--- config.mk ---
export PLATFORM = asap7
export DESIGN_NAME = dsp_cmd_encoder
export DESIGN_NICKNAME = d
export VERILOG_FILES = /design/src/rtl/dsp_cmd_encoder.sv
export SDC_FILE = /design/constraint.sdc
export NUM_CORES = 1
export LEC_CHECK = 0
export BUFFER_PORTS_ARGS = -buffer_cell BUFx2_ASAP7_75t_R
export CAP_MARGIN = 10
export CORE_UTILIZATION = 51
export CORNER = TC
export CTS_CLUSTER_SIZE = 12
export DETAILED_ROUTE_END_ITERATION = 12
export GPL_TIMING_DRIVEN = 1
export HOLD_SLACK_MARGIN = 8.0
export PLACE_DENSITY = 0.88
export RECOVER_POWER = 100
export SLEW_MARGIN = 20
export SYNTH_ARGS = -nofsm -noshare
export SYNTH_HDL_FRONTEND = slang
export SYNTH_SLANG_ARGS = --single-unit
--- constraint.sdc ---
# times in ps, capacitances in fF
create_clock -name clk -period 285 [get_ports clk]
set_clock_uncertainty 15 [all_clocks]
set_input_delay 28.5 -clock clk [delete_from_list [all_inputs] [get_ports clk]]
set_output_delay 28.5 -clock clk [all_outputs]
set_load 3 [all_outputs]
--- src/rtl/dsp_cmd_encoder.sv ---
// dsp_cmd_encoder: serialises structured host commands into the engine's
// command byte stream, pacing each byte against the engine's SPI FIFO level.
//
// Ports:
//   clk, reset (async, active-low)
//   cmd_valid/cmd_ready            : one command per handshake
//   cmd_kind/opcode/block/reg/data : command fields, latched at accept
//   command_out, command_out_ready : byte to engine plus one-cycle write strobe
//   fifo_count                     : engine FIFO fill level (throttles bytes)
//   invalid_command, err_clear     : engine error input and its clear
//   err_sticky                     : latched engine error
//   busy                           : frame in progress
//   frames_sent, bytes_sent        : statistics, present only with CMD_ENC_STATS_EN
//
// Optional feature macro: CMD_ENC_STATS_EN
module dsp_cmd_encoder #(
  parameter int unsigned n_blocks        = 255,
  parameter int unsigned data_width      = 16,
  parameter int unsigned spi_fifo_length = 32,
  parameter int unsigned fifo_headroom   = 2,
  parameter int unsigned byte_gap        = 1
) (
  input  logic                               clk,
  input  logic                               reset,
  input  logic                               cmd_valid,
  output logic                               cmd_ready,
  input  logic [1:0]                         cmd_kind,
  input  logic [7:0]                         cmd_opcode,
  input  logic [$clog2(n_blocks)-1:0]        cmd_block,
  input  logic [3:0]                         cmd_reg,
  input  logic [data_width-1:0]              cmd_data,
  output logic [7:0]                         command_out,
  output logic                               command_out_ready,
  input  logic [$clog2(spi_fifo_length):0]   fifo_count,
  input  logic                               invalid_command,
  output logic                               err_sticky,
  input  logic                               err_clear,
`ifdef CMD_ENC_STATS_EN
  output logic [31:0]                        frames_sent,
  output logic [31:0]                        bytes_sent,
`endif
  output logic                               busy
);

  localparam int unsigned DATA_BYTES = data_width / 8;
  localparam int unsigned MAX_LEN    = 3 + DATA_BYTES;
  localparam int unsigned FRAME_W    = 8 * MAX_LEN;
  localparam int unsigned LEN_W      = $clog2(MAX_LEN + 1);
  localparam int unsigned CNT_W      = $clog2(spi_fifo_length) + 1;
  localparam int unsigned GAP_W      = (byte_gap > 1) ? $clog2(byte_gap) : 1;
  localparam int unsigned THRESH     = spi_fifo_length - fifo_headroom;

  typedef enum logic [1:0] {IDLE, SEND, GAP} state_t;

  state_t             state;
  logic [FRAME_W-1:0] frame;
  logic [LEN_W-1:0]   len;
  logic [LEN_W-1:0]   idx;
  logic [GAP_W-1:0]   gap_cnt;

  logic [FRAME_W-1:0] frame_c;
  logic [LEN_W-1:0]   len_c;
  logic               issue_c;
  logic               last_c;

  // Assemble the frame MSB-first so bytes leave from the top of the register.
  always_comb begin
    frame_c = '0;
    len_c   = '0;
    frame_c[FRAME_W-1 -: 8] = cmd_opcode;
    case (cmd_kind)
      2'd0: len_c = LEN_W'(1);
      2'd1: begin
        frame_c[FRAME_W-9 -: 8] = 8'(cmd_block);
        len_c = LEN_W'(2);
      end
      2'd2: begin
        frame_c[FRAME_W-9  -: 8] = 8'(cmd_block);
        frame_c[FRAME_W-17 -: 8] = 8'(cmd_reg);
        frame_c[data_width-1:0]  = cmd_data;
        len_c = LEN_W'(3 + DATA_BYTES);
      end
      default: begin
        frame_c[FRAME_W-9 -: data_width] = cmd_data;
        len_c = LEN_W'(1 + DATA_BYTES);
      end
    endcase
  end

  // A byte goes out only while the engine FIFO keeps the required headroom.
  assign issue_c = (state == SEND) && (fifo_count < CNT_W'(THRESH));
  assign last_c  = (idx == len - LEN_W'(1));

  // Frame sequencer: IDLE accepts, SEND emits one strobed byte, GAP spaces bytes.
  always_ff @(posedge clk or negedge reset) begin
    if (!reset) begin
      state             <= IDLE;
      frame             <= '0;
      len               <= '0;
      idx               <= '0;
      gap_cnt           <= '0;
      command_out       <= '0;
      command_out_ready <= 1'b0;
      cmd_ready         <= 1'b1;
      busy              <= 1'b0;
    end else begin
      command_out_ready <= 1'b0;
      case (state)
        IDLE: begin
          if (cmd_valid && cmd_ready) begin
            frame     <= frame_c;
            len       <= len_c;
            idx       <= '0;
            cmd_ready <= 1'b0;
            busy      <= 1'b1;
            state     <= SEND;
          end
        end
        SEND: begin
          if (issue_c) begin
            command_out       <= frame[FRAME_W-1 -: 8];
            command_out_ready <= 1'b1;
            frame             <= frame << 8;
            gap_cnt           <= '0;
            state             <= GAP;
          end
        end
        GAP: begin
          if (gap_cnt == GAP_W'(byte_gap - 1)) begin
            if (last_c) begin
              idx       <= '0;
              cmd_ready <= 1'b1;
              busy      <= 1'b0;
              state     <= IDLE;
            end else begin
              idx   <= idx + LEN_W'(1);
              state <= SEND;
            end
          end else begin
            gap_cnt <= gap_cnt + GAP_W'(1);
          end
        end
        default: begin
          cmd_ready <= 1'b1;
          busy      <= 1'b0;
          state     <= IDLE;
        end
      endcase
    end
  end

  // Sticky engine error; a new error wins over a simultaneous clear.
  always_ff @(posedge clk or negedge reset) begin
    if (!reset) begin
      err_sticky <= 1'b0;
    end else if (invalid_command) begin
      err_sticky <= 1'b1;
    end else if (err_clear) begin
      err_sticky <= 1'b0;
    end
  end

`ifdef CMD_ENC_STATS_EN
  // Traffic counters, wrapping naturally at 2^32.
  always_ff @(posedge clk or negedge reset) begin
    if (!reset) begin
      frames_sent <= '0;
      bytes_sent  <= '0;
    end else if (issue_c) begin
      bytes_sent <= bytes_sent + 32'd1;
      if (last_c) begin
        frames_sent <= frames_sent + 32'd1;
      end
    end
  end
`endif

endmodule

# After elaboration in Yosys (flattened, before gate mapping)
# Cells that the tools add are included.
[classes]
addsub = 3
n_lt_le_gt_ge = 1
n_eq_ne = 9
n_mux = 31
bitwise_logic = 1
n_reduce_logical = 17
[op_table]
columns = ["operator", "n"]
rows = [
  ["40-bit two-way mux", 2],
  ["40-bit case mux with 2 select lines", 1],
  ["8-bit case mux with 2 select lines", 2],
  ["16-bit two-way mux", 1],
  ["1-bit two-way mux", 13],
  ["3-bit two-way mux", 3],
  ["3-bit case mux with 3 select lines", 1],
  ["3-bit AND reduction", 3],
  ["2-bit != test (second input constant)", 4],
  ["2-bit nonzero test", 4],
  ["6-bit by 5-bit less-than comparator with 1-bit output (second input constant)", 1],
  ["2-bit two-way mux", 3],
  ["1-bit case mux with 3 select lines", 2],
  ["2-bit case mux with 3 select lines", 1],
  ["3-bit case mux with 2 select lines", 1],
  ["2-bit AND reduction", 3],
  ["2-bit by 1-bit == test with 1-bit output (second input constant)", 2],
  ["2-bit == test (second input constant)", 2],
  ["2-bit zero test", 2],
  ["4-bit AND reduction", 1],
  ["2-bit OR reduction", 2],
  ["3-bit by 1-bit adder with 3-bit output (second input constant)", 1],
  ["3-bit == test", 1],
  ["3-bit by 1-bit subtractor with 3-bit output (second input constant)", 1],
  ["other kinds (4)", 5],
]
[totals]
register_bits = 61
in_bits = 49
output_inout_bits = 12
word_cells = 72

# Longest topological paths before layout
# Gate-level depths: netlist of run 1.
[logic_depth]
ltp_word = 5
depth_mapped = 8
depth_no_buf = 7

# Worst setup path after synthesis of run 1
# OpenSTA, ideal clock, no wires.
[synth_path]
path_type = "reg-to-reg"
startpoint = "register state[0]"
endpoint = "register frame[10]"
setup_time_ps = 18.8
t_arrival_ps = 273.4
required_ps = 251.2
slack_ps = -22.2
path_stages_with_launch = 9
n_path_buf = 2
period_less_slack_ps = 307.2
path_cell_list = "DFFASRHQNx1 > INVx3 > NAND2x2 > OR3x2 > INVx4 > OR2x6 > BUFx6f > BUFx3 > OA21x2"
[synth_between]
elab_chain_cells = 4
elab_cells_between_ends = 8
classes_between = "3 x eq/ne; 1 x mux; 4 x reduce/logical"
[synth_lines]
columns = ["element", "line", "source"]
rows = [
  ["from (decl)", "55", "state_t state;"],
  ["from (signal assigned)", "97", "state <= IDLE;"],
  ["from (signal assigned)", "116", "state <= SEND;"],
  ["from (signal assigned)", "125", "state <= GAP;"],
  ["2-bit by 1-bit == test with 1-bit output", "91, 108", ""],
  ["1-bit logical AND", "91", "assign issue_c = (state == SEND) && (fifo_count < CNT_W'(THRESH));"],
  ["2-bit != test (no source line)", "--", ""],
  ["3-bit AND reduction (no source line)", "--", ""],
  ["to (signal assigned)", "111", "frame <= frame_c;"],
  ["to (signal assigned)", "123", "frame <= frame << 8;"],
  ["to (decl)", "56", "logic [FRAME_W-1:0] frame;"],
]
# Parallel ways exist; a longest one is shown, timed or not.
# A chain may end at the register's enable or synchronous reset.

# Final worst setup path of run 1
[layout_path]
startpoint = "register state[1]"
endpoint = "register frame[12]"
# The elaborated chain is that of the path after synthesis.

==> impl_results.md, run 1 <==
* GR M2 Demand/Resource at between 20% and 30%
* CTS max path bufs at 2
* Worst EP required at roughly 330 ps
* TritonRoute pass-1 iters at 6
* Total negative slack at 0 ps
* Post-Route Utilization at 72.5%
* Final worst slack at slightly below 4 ps
* Synth warnings at 1
* Global route hottest layer: M2
* Ports at 61
* Least-Margin Pin Slew at approximately 210 ps
* Fmax at about 3600 MHz
* HP Class: input port to flip-flop
* Status: finished, final reports clean
* Critical path peak fanout at 14
* CP Cell Sequence: BUFx3 -> AND4x2 -> NOR2x2 -> BUFx6f -> AO221x1 -> OA21x2
* CP arrival at around 320 ps
* First-pass GRT wire length at between 1500 and 2000 µm
* Synth cell types at 35
* M3 Use GR at a little under a fifth
* Clock sink total at 60
* Pre-CTS WS at -2.59 ps
* Fill count at approximately 400
* Yosys top cell area share at 49.7%
* RSZ-0062 raised after global routing: true
* Dpl hpwl at approximately 620 µm
* Buf+Inv Stages, Crit Path at 2
* Maxcap violations at 0
* Ys flop type: DFFASRHQNx1
* Synth area leader: DFFASRHQNx1
* Cells after Synth at a little over 300
* Detail Route Antenna Nets at 0
* Syn Area/Cell at between 0.1 and 0.15 µm²
* # nets final at 563
* Core Box Area at approximately 86 µm²
* Die Height at 11.5 µm
* M4 Usage GRT at around 2.8%
* Gr usage total at 9.43%
* CTS Root Cell: BUFx2
* Pwr Density at roughly 20000 nW/µm²
* Tcrit/Tclk final at between 90 and 100%
* Share of layout cells above drive strength 1 at 48.9%
* CTS tree: done
* Initial DRC count at between 90 and 100
* Final Hold Fails at 0
* VDD IR max at approximately 6.4 mV
* Gr ovfl total at 0
* Area occupied by multi-input gates at 19.7 µm²
* Synth top area cells: DFFASRHQNx1, OA21x2, AO221x1, INVx1, OA211x2
* Syn-to-layout area delta at 36.7%
* CP max-delay cell: DFFASRHQNx1
* Slew margin rel. at 35.0%
* Mapped Area at ~46 µm²
* TritonCTS buffer count at 9
* Port bufs at approximately 60
* Drt total wl at slightly above 1000 µm
* Critical setup path kind: flip-flop to flip-flop
* Cell family with most CP delay: simple AND/OR/NAND/NOR gates
* Die Span X at between 10 and 15 µm
* Vias/cell at approximately 6.4
* Initial Utilization at between 50% and 60%
* Final hold slack at 14.2 ps
* Slew Limit Fails at 0
* Pin count of the biggest net entering global routing at 48
* # setup viols final at 0
* CP peak stage delay at between 70 and 80 ps
* Tmin final at roughly 280 ps
* Avg WL per Cell at approximately 1.7 µm
* Leak at around 44 nW
* Synth Register Bits at 60
* Via count at about 3.8k
* Sequential-to-total area share from yosys stat at 49.7%
* FF/Latch Area at 22.7 µm²
* Setup crit start kind: flip-flop
* Vias in the first global route at 3555
* Routability cong. at around 0.55
* Die Area at around 130 µm²
* Htree depth at 3
* Row Count at 34
* Worst-path clk slew at ~33 ps
* Number of diodes at 0
* Asr flop ratio synth at 100%
* Critical path endpoint category: flip-flop
* Overall Power at approximately 0.0013 W
* Worst-Skew Late Latency at between 60 and 70 ps
* DRC at 0
==> worst reg2reg max path, stage delays in order (launching register included) <==
cell and delay [ps]:
DFFASRHQNx1 74, BUFx3 27, AND4x2 57, NOR2x2 21, BUFx6f 26, AO221x1 37, OA21x2 18
==> registers in the layout, indices dropped and copies added, names as in the netlist <==
name and flops:
frame 40, command_out 8, idx 3, len 3, state 2, busy 1
cmd_ready 1, command_out_ready 1, err_sticky 1
==> routing by layer <==
layer	wire length, µm	vias to the layer above
M1	-	1418
M2	335	2016
M3	511	291
M4	131	42
M5	38	0
M6	0	0
M7	0	-
==> placed cells by master, fill, tap and decap left out, types with 3 or more instances in the layout <==
master	count
BUFx3	19
OA21x2	29
AO222x2	4
TIEHIx1	60
AO21x2	7
OR2x6	3
OR2x2	4
AO21x1	21
AO221x1	20
BUFx6f	3
BUFx10	3
BUFx2	141
AND2x2	10
AOI21x1	9
OA211x2	16
NOR2x1	5
NAND2x1	20
INVx1	50
AND3x1	11
DFFASRHQNx1	60
==> path summary, 6_finish.rpt <==
check                            endpoint        start  depth (start not counted)  slack, ps
setup / recovery                frame[12]     state[1]                          6          4
setup reg to reg                frame[12]     state[1]                          6          4
hold reg to reg                 frame[37]    frame[37]                          1         43
hold / removal                   frame[6]  cmd_data[6]                          5         14
min in group asynchronous  command_out[6]        reset                          6         28
max in group asynchronous        frame[3]        reset                          6        136
==> cells by family after synthesis <==
| kind of cell | count (synthesis) | share of synthesized area, % |
|---|---|---|
| flip-flops | 60 | 49.7 |
| buffers and inverters | 70 | 8.48 |
| XOR/XNOR | 2 | 0.701 |
| other | 1 | 0.0956 |
| AO/OA/AOI/OAI | 113 | 28.8 |
| AND/OR/NAND/NOR | 61 | 12.2 |
==> per-stage QoR <==
step,std cells,instance area [µm²]
after floorplan,366,48.4
after global placement,493,54.8
after detailed placement,493,54.8
after CTS,579,61.8
after global routing,587,62.5
final,587,62.5
==> report_power, final <==
part	total (W)	switching, W	internal (W)
logic	0.000604	0.000296	0.000308
clock network	0.000176	0.0000909	0.0000851
registers	0.000472	0.0000604	0.000412
total	0.00125	0.000447	0.000805
==> area by class of cell <==
class                           count  area share (%)
Sequential cell                    60            36.4
Tap cell                           68            3.17
Timing Repair Buffer              152            18.5
Clock buffer                       14            2.26
Clock inverter                      2           0.257
Multi-Input combinational cell    179            31.4
Tie cell                           60            4.20
Inverter                           52            3.76
==> Yosys cell counts (all sizes together), types with 2 or more instances <==
cell type,n
OR2,5
AND4,3
AOI21,9
DFFASRHQN,60
OA21,29
NOR2,6
BUF,18
INV,52
AO221,20
AND2,11
AND3,12
NAND2,21
AO21,28
OA211,16
OAI22,2
OR3,3
AO222,4
==> what timing repair did <==
action / 4_1_cts / 5_1_grt
cloned: 2 / 1
gates resized for setup: 4 / 3
endpoints found under the hold margin: 96 / 5
pin swaps: 2 / 1
setup buffers: 2 / 3
setup endpoints to repair: 40 / 24
hold buffers: 66 / 4
Power figures use the tool's default switching activity.
==> run 2, diff against run 1 <==
CAP_MARGIN = unset   (was 10)
CORE_MARGIN = 1   (was unset)
CORE_UTILIZATION = 61   (was 51)
PLACE_DENSITY = 0.95   (was 0.88)
clock period = 332 ps   (was 285 ps; I/O delays follow)
==> run 2 against run 1 <==
Effect of this change: final cell count fell by 4.9%; hold slack worse by 4.5 ps; critical path depth grew 1; non-clock buffer count is 21 lower; routed wire length shrank 4.8%; utilization grew 10 points; flip-flop and latch count is the same; via count shrank 3.9%; register-to-register slack gained 22 ps.
==> impl_results.md, run 2 (same netlist as run 1, synthesis figures left out) <==
* VDD IR max at 4.01 mV (was 6.39 mV)
* Fmax at 3270 MHz (was 3560 MHz)
* Tmin final at 306 ps (was 281 ps)
* Die Area at 114 µm² (was 132 µm²)
* Slew Limit Fails at 0 (unchanged)
* DRC at 0 (unchanged)
* Post-DP Area at 53.4 µm² (was 54.8 µm²)
* Most common cell after layout, fill and taps aside: BUFx2 (unchanged)
* CTS Root Cell: BUFx2 (unchanged)
* CP Cell Sequence: INVx1 -> NAND2x2 -> OR3x2 -> INVx4 -> OR2x6 -> OA211x2 -> AO21x2 (was BUFx3 -> AND4x2 -> NOR2x2 -> BUFx6f -> AO221x1 -> OA21x2)
* Final worst slack at 26.3 ps (was 3.90 ps)
* Leak at 39.7 nW (was 44.5 nW)
* Register share of total power at 40.6% (was 37.7%)
* Via count at 3620 (was 3767)
* Finished Cell Area at 59.6 µm² (was 62.5 µm²)
* Number of diodes at 0 (unchanged)
* Routability cong. at 0.504 (was 0.546)
* Least-Margin Pin Slew at 149 ps (was 208 ps)
* CP arrival at 337 ps (was 323 ps)
* Port bufs at 59 (unchanged)
* # nets final at 540 (was 563)
* Int Power at 0.000621 W (was 0.000805 W)
* Clock sink total at 60 (unchanged)
* Die Span X at 10.7 µm (was 11.5 µm)
* Maxcap violations at 0 (unchanged)
* Finished Layout Cells at 558 (was 587)
* Logic pwr share at 46.9% (was 48.2%)
* Gr usage total at 10.6% (was 9.43%)
* Setup crit start kind: flip-flop (unchanged)
* Gr ovfl total at 0 (unchanged)
* Largest reg by FF count: frame (unchanged)
* Pre-CTS WS at 11.5 ps (was -2.59 ps)
* Final Hold Fails at 0 (unchanged)
* Post-CTS Setup Bufs at 0 (was 2)
* Avg WL per Cell at 1.73 µm (about the same)
* Vias/cell at 6.49 (was 6.42)
* CP max-delay cell: DFFASRHQNx1 (unchanged)
* Total net switching power at 0.000386 W (was 0.000447 W)
* Sw Ratio at 38.3% (was 35.7%)
* Pin count of the biggest net entering global routing at 41 (was 48)
* Cells after DPL at 474 (was 493)
* CP peak stage delay at 70 ps (was 74 ps)
* Critical path peak fanout at 40 (was 14)
* Initial DRC count at 95 (was 94)
* Htree depth at 3 (unchanged)
* CTS max path bufs at 2 (unchanged)
* Dpl hpwl at 610 µm (was 623 µm)
* # setup viols final at 0 (unchanged)
* First-pass GRT wire length at 1540 µm (was 1620 µm)
* Pwr Density at 16900 nW/µm² (was 20000 nW/µm²)
* Detail Route Antenna Nets at 0 (unchanged)
* Share of layout cells above drive strength 1 at 46.0% (was 48.9%)
* Core Box Area at 71.9 µm² (was 86.3 µm²)
* Total negative slack at 0 ps (unchanged)
* Row Count at 31 (was 34)
* Cell family with most CP delay: simple AND/OR/NAND/NOR gates (unchanged)
* Tcrit/Tclk final at 92.1% (was 98.6%)
* Max FFs per register at 40 (unchanged)
* Largest regs: frame x40, command_out x8 (unchanged)
* Final hold slack at 9.71 ps (was 14.2 ps)
* Status: finished, final reports clean (unchanged)
* Most frequent cells in the layout: BUFx2, DFFASRHQNx1, TIEHIx1 (unchanged)
* RSZ-0062 raised after global routing: false (was true)
* TritonCTS buffer count at 9 (unchanged)
* Drt total wl at 967 µm (was 1020 µm)
* Vias in the first global route at 3460 (was 3555)
* CTS tree: done (unchanged)
* Die Height at 10.7 µm (was 11.5 µm)
* Initial Utilization at 63.6% (was 53.0%)
* HP Class: input port to flip-flop (unchanged)
* Syn-to-layout area delta at 30.3% (was 36.7%)
* Worst-Skew Late Latency at 65 ps (was 63 ps)
* Worst EP required at 363 ps (was 327 ps)
* Slew margin rel. at 53.4% (was 35.0%)
* Clock network power share at 12.5% (was 14.1%)
* Critical path endpoint category: flip-flop (unchanged)
* Critical setup path kind: flip-flop to flip-flop (unchanged)
* Ports at 61 (unchanged)
* Worst-path clk slew at 35 ps (was 33 ps)
* Buf+Inv Stages, Crit Path at 2 (unchanged)
* TritonRoute pass-1 iters at 4 (was 6)
[run 2: cell types whose count changed in the layout (fill, tap and decap cells not counted), sizes merged]
cell,before,now
BUF,166,140
OR2,7,5
INV,54,59
[run 2: tightest hold or removal path, stage by stage]
cell     delay (ps)
BUFx2            15
BUFx2            18
NAND2x1          11
OA211x2          23
AOI21x1           8
[run 2: stage by stage]
step / utilization (%) / total power (W)
detailed placement: 74.3 / 0.000865
floorplan: - / 0.000808
finish: 82.9 / 0.00101
global placement: 74.3 / 0.000852
global route: 82.9 / 0.00104
CTS: 82.3 / 0.000998
[run 2: worst paths after layout]
path                        endpoint  slack, ps     startpoint  cells past startpoint
setup / recovery           frame[26]         26       state[0]                      7
hold / removal             frame[33]         10  cmd_opcode[1]                      5
setup reg to reg           frame[26]         26       state[0]                      7
hold reg to reg            frame[34]         42      frame[34]                      1
max in group asynchronous  cmd_ready        203          reset                      5
min in group asynchronous   frame[5]         34          reset                      5
[run 2: layer usage]
layer	wire, µm	part of all wire (%)	GRT usage (%)	vias up
M4	138	14	3.43	41
M5	34	3.5	3.71	0
M6	0	0	0	0
M2	280	29	21.5	1898
M7	0	0	0	-
M1	-	-	-	1370
M3	514	53	23.4	311
[run 2: power groups by stage]
stage,Clock [W],Sequential [W],Combinational [W]
2_1_floorplan,0,0.000411,0.000397
4_1_cts,0.000126,0.000409,0.000462
5_1_grt,0.000133,0.000414,0.000494
3_3_place_gp,0,0.000413,0.000439
3_5_place_dp,0,0.000417,0.000448
6_report,0.000126,0.000409,0.000472
[run 2: final cells by class]
class	instances	area, µm²
clock inverters	7	0.627
repair buffers	131	9.58
flip-flops and latches	60	22.7
tie cells	60	2.62
well taps	62	1.81
fillers	311	12.3
multi-input cells	177	19.2
clock buffers	9	0.656
inverters	52	2.32
[run 2: what timing repair did]
| item | CTS | global route |
|---|---|---|
| endpoints found under the setup margin | 0 | 16 |
| hold buffers | 61 | 6 |
| hold endpoints to repair | 61 | 6 |
| gates resized for setup | 0 | 1 |
==> run 3, diff against run 2 <==
CORE_UTILIZATION = 30   (was 61)
PLACE_DENSITY = 0.6   (was 0.95)
==> run 3 against run 2 <==
Effect of this change: global-route usage shrank 4.6 points; final area fell by 0.12%; routed wire length is 0.31% higher; sequential share of layout area is essentially flat; worst setup slack improved by 2.3 ps; first-iteration DRC count increased by 28%.
==> impl_results.md, run 3 (same netlist as run 1, synthesis figures left out) <==
* Routability cong. at 0.548 (was 0.504)
* Detail Route Antenna Nets at 0 (unchanged)
* Cells after DPL at 506 (was 474)
* RSZ-0062 raised after global routing: false (unchanged)
* Die Area at 206 µm² (was 114 µm²)
* Flop-to-flop setup slack at 29 ps (was 26 ps)
* Clock sink total at 60 (unchanged)
* CP arrival at 330 ps (was 337 ps)
* Global route hottest layer: M2 (was M3)
* Final Hold Fails at 0 (unchanged)
* Status: finished, final reports clean (unchanged)
* Pwr Density at 17500 nW/µm² (was 16900 nW/µm²)
* Dpl hpwl at 667 µm (was 610 µm)
* Via count at 3461 (was 3620)
* Critical setup path kind: flip-flop to flip-flop (unchanged)
* Avg WL per Cell at 1.71 µm (was 1.73 µm)
* Min-delay src: err_clear (was cmd_opcode[1])
* Worst-path clk slew at 20 ps (was 35 ps)
* Most common cell after layout, fill and taps aside: BUFx2 (unchanged)
* Fill count at 736 (was 311)
* Largest regs: frame x40, command_out x8 (unchanged)
* Worst r2r src: state[0] (unchanged)
* Post-Route Utilization at 39.8% (was 82.9%)
* Sw Ratio at 34.7% (was 38.3%)
* Vias in the first global route at 3276 (was 3460)
* CTS max path bufs at 2 (unchanged)
* Critical path peak fanout at 26 (was 40)
* Tmin final at 303 ps (was 306 ps)
* Post-CTS Setup Bufs at 0 (unchanged)
* Die Height at 14.3 µm (was 10.7 µm)
* Maxcap violations at 0 (unchanged)
* Least-Margin Pin Slew at 109 ps (was 149 ps)
* Logic pwr share at 44.7% (was 46.9%)
* Total net switching power at 0.000361 W (was 0.000386 W)
* Slew margin rel. at 65.9% (was 53.4%)
* Setup crit start kind: flip-flop (unchanged)
* HP Class: input port to flip-flop (unchanged)
* M3 Use GR at 11.0% (was 23.4%)
* Initial DRC count at 122 (was 95)
* FF/Latch Area at 22.7 µm² (unchanged)
* # setup viols final at 0 (unchanged)
* CP Cell Sequence: INVx1 -> NAND2x2 -> OR3x2 -> INVx4 -> NOR2x2 -> BUFx3 -> AOI21x1 (was INVx1 -> NAND2x2 -> OR3x2 -> INVx4 -> OR2x6 -> OA211x2 -> AO21x2)
* Syn-to-layout area delta at 30.1% (was 30.3%)
* Hold Path Cell Cnt at 5 (unchanged)
* Area occupied by multi-input gates at 19.1 µm² (was 19.2 µm²)
* Pin count of the biggest net entering global routing at 41 (unchanged)
* Worst reg2reg path endpoint: frame[33] (was frame[26])
* Share of layout cells above drive strength 1 at 43.8% (was 46.0%)
* Gr usage total at 6.00% (was 10.6%)
* Max FFs per register at 40 (unchanged)
* # nets final at 522 (was 540)
* Core Box Area at 150 µm² (was 71.9 µm²)
* Row Count at 45 (was 31)
* Ports at 61 (unchanged)
* Buf+Inv Stages, Crit Path at 3 (was 2)
* CTS Root Cell: BUFx4 (was BUFx2)
* Reg2Reg Depth at 7 (unchanged)
* Initial Utilization at 30.6% (was 63.6%)
* Hold Path End: err_sticky (was frame[33])
* Overall Power at 0.00104 W (was 0.00101 W)
* Clock network power share at 16.2% (was 12.5%)
* Worst EP required at 359 ps (was 363 ps)
* Gr ovfl total at 0 (unchanged)
* Int Power at 0.000679 W (was 0.000621 W)
* Tcrit/Tclk final at 91.4% (was 92.1%)
* TritonCTS buffer count at 9 (unchanged)
* Worst-Skew Late Latency at 61 ps (was 65 ps)
* Finished Layout Cells at 567 (was 558)
* TritonRoute pass-1 iters at 4 (unchanged)
* Most frequent cells in the layout: BUFx2, DFFASRHQNx1, TIEHIx1 (unchanged)
* Drt total wl at 970 µm (was 967 µm)
* Total negative slack at 0 ps (unchanged)
* Largest reg by FF count: frame (unchanged)
* Die Span X at 14.3 µm (was 10.7 µm)
* CP peak stage delay at 64 ps (was 70 ps)
* Fmax at 3300 MHz (was 3270 MHz)
* Register share of total power at 39.1% (was 40.6%)
* Leak at 39.4 nW (was 39.7 nW)
* VDD IR max at 3.53 mV (was 4.01 mV)
* Vias/cell at 6.10 (was 6.49)
* Htree depth at 3 (unchanged)
* CP max-delay cell: DFFASRHQNx1 (unchanged)
* Cell family with most CP delay: simple AND/OR/NAND/NOR gates (unchanged)
* DRC at 0 (unchanged)
* GR M2 Demand/Resource at 13.8% (was 21.5%)
* CTS tree: done (unchanged)
* Port bufs at 59 (unchanged)
* M4 Usage GRT at 2.47% (was 3.43%)
* Slew Limit Fails at 0 (unchanged)
* Critical path endpoint category: flip-flop (unchanged)
* Number of diodes at 0 (unchanged)
* First-pass GRT wire length at 1580 µm (was 1540 µm)
run 3: cell count changes in the layout (fill, tap and decap cells not counted), sizes merged:
cell / delta
BUF: -11
INV: -7
NOR2: -1
run 3: power groups by stage:
stage / clock network, W / registers, W / logic, W
5_1_grt: 0.000180 / 0.000414 / 0.000491
3_3_place_gp: 0 / 0.000414 / 0.000452
4_1_cts: 0.000172 / 0.000409 / 0.000468
6_report: 0.000169 / 0.000407 / 0.000465
2_1_floorplan: 0 / 0.000411 / 0.000397
3_5_place_dp: 0 / 0.000415 / 0.000457
run 3: cell type report:
type                            instances  area share (%)
Multi-Input combinational cell        176            32.1
Sequential cell                        60            38.2
Clock buffer                           15            2.94
Tap cell                               90            4.41
Timing Repair Buffer                  114            14.1
Tie cell                               60            4.41
Inverter                               52            3.90
run 3: how the worst max path moves through the flow:
stage                start        end  depth (start not counted)
4_1_cts           state[0]  frame[33]                          7
3_3_place_gp   cmd_kind[0]  frame[17]                          7
5_1_grt           state[0]  frame[33]                          7
2_1_floorplan     state[0]  frame[10]                          8
6_report          state[0]  frame[33]                          7
3_5_place_dp   cmd_kind[0]  frame[16]                          7
run 3: routing by layer:
metal / vias to the layer above / wire length, µm / share of wire [%]
M7: - / 0 / 0
M1: 1332 / - / -
M3: 185 / 447 / 46
M6: 0 / 0 / 0
M4: 37 / 94 / 9.7
M2: 1907 / 390 / 40
M5: 0 / 38 / 3.9
run 3: worst min-delay path: cells and delay by family:
| kind | cells | cell delay, ps |
|---|---|---|
| buf+inv | 4 | 52 |
| compound gates | 1 | 18 |
run 3: what timing repair did:
action / 4_1_cts / 5_1_grt
endpoints found under the setup margin: 0 / 0
gates resized for setup: 0 / 0
hold endpoints to repair: 52 / 1
hold buffers: 45 / 1
run 3: metrics by stage:
stage / hold slack (ps) / setup slack (ps) / cell area, µm²
6_report: 11.6 / 28.6 / 59.5
5_1_grt: 9.55 / 14.5 / 59.5
4_1_cts: 8.88 / 30.6 / 59.5
3_5_place_dp: 36.4 / 31.2 / 54.5
3_3_place_gp: 36.2 / 31.9 / 54.5
2_1_floorplan: -8.47 / 24.8 / 48.3
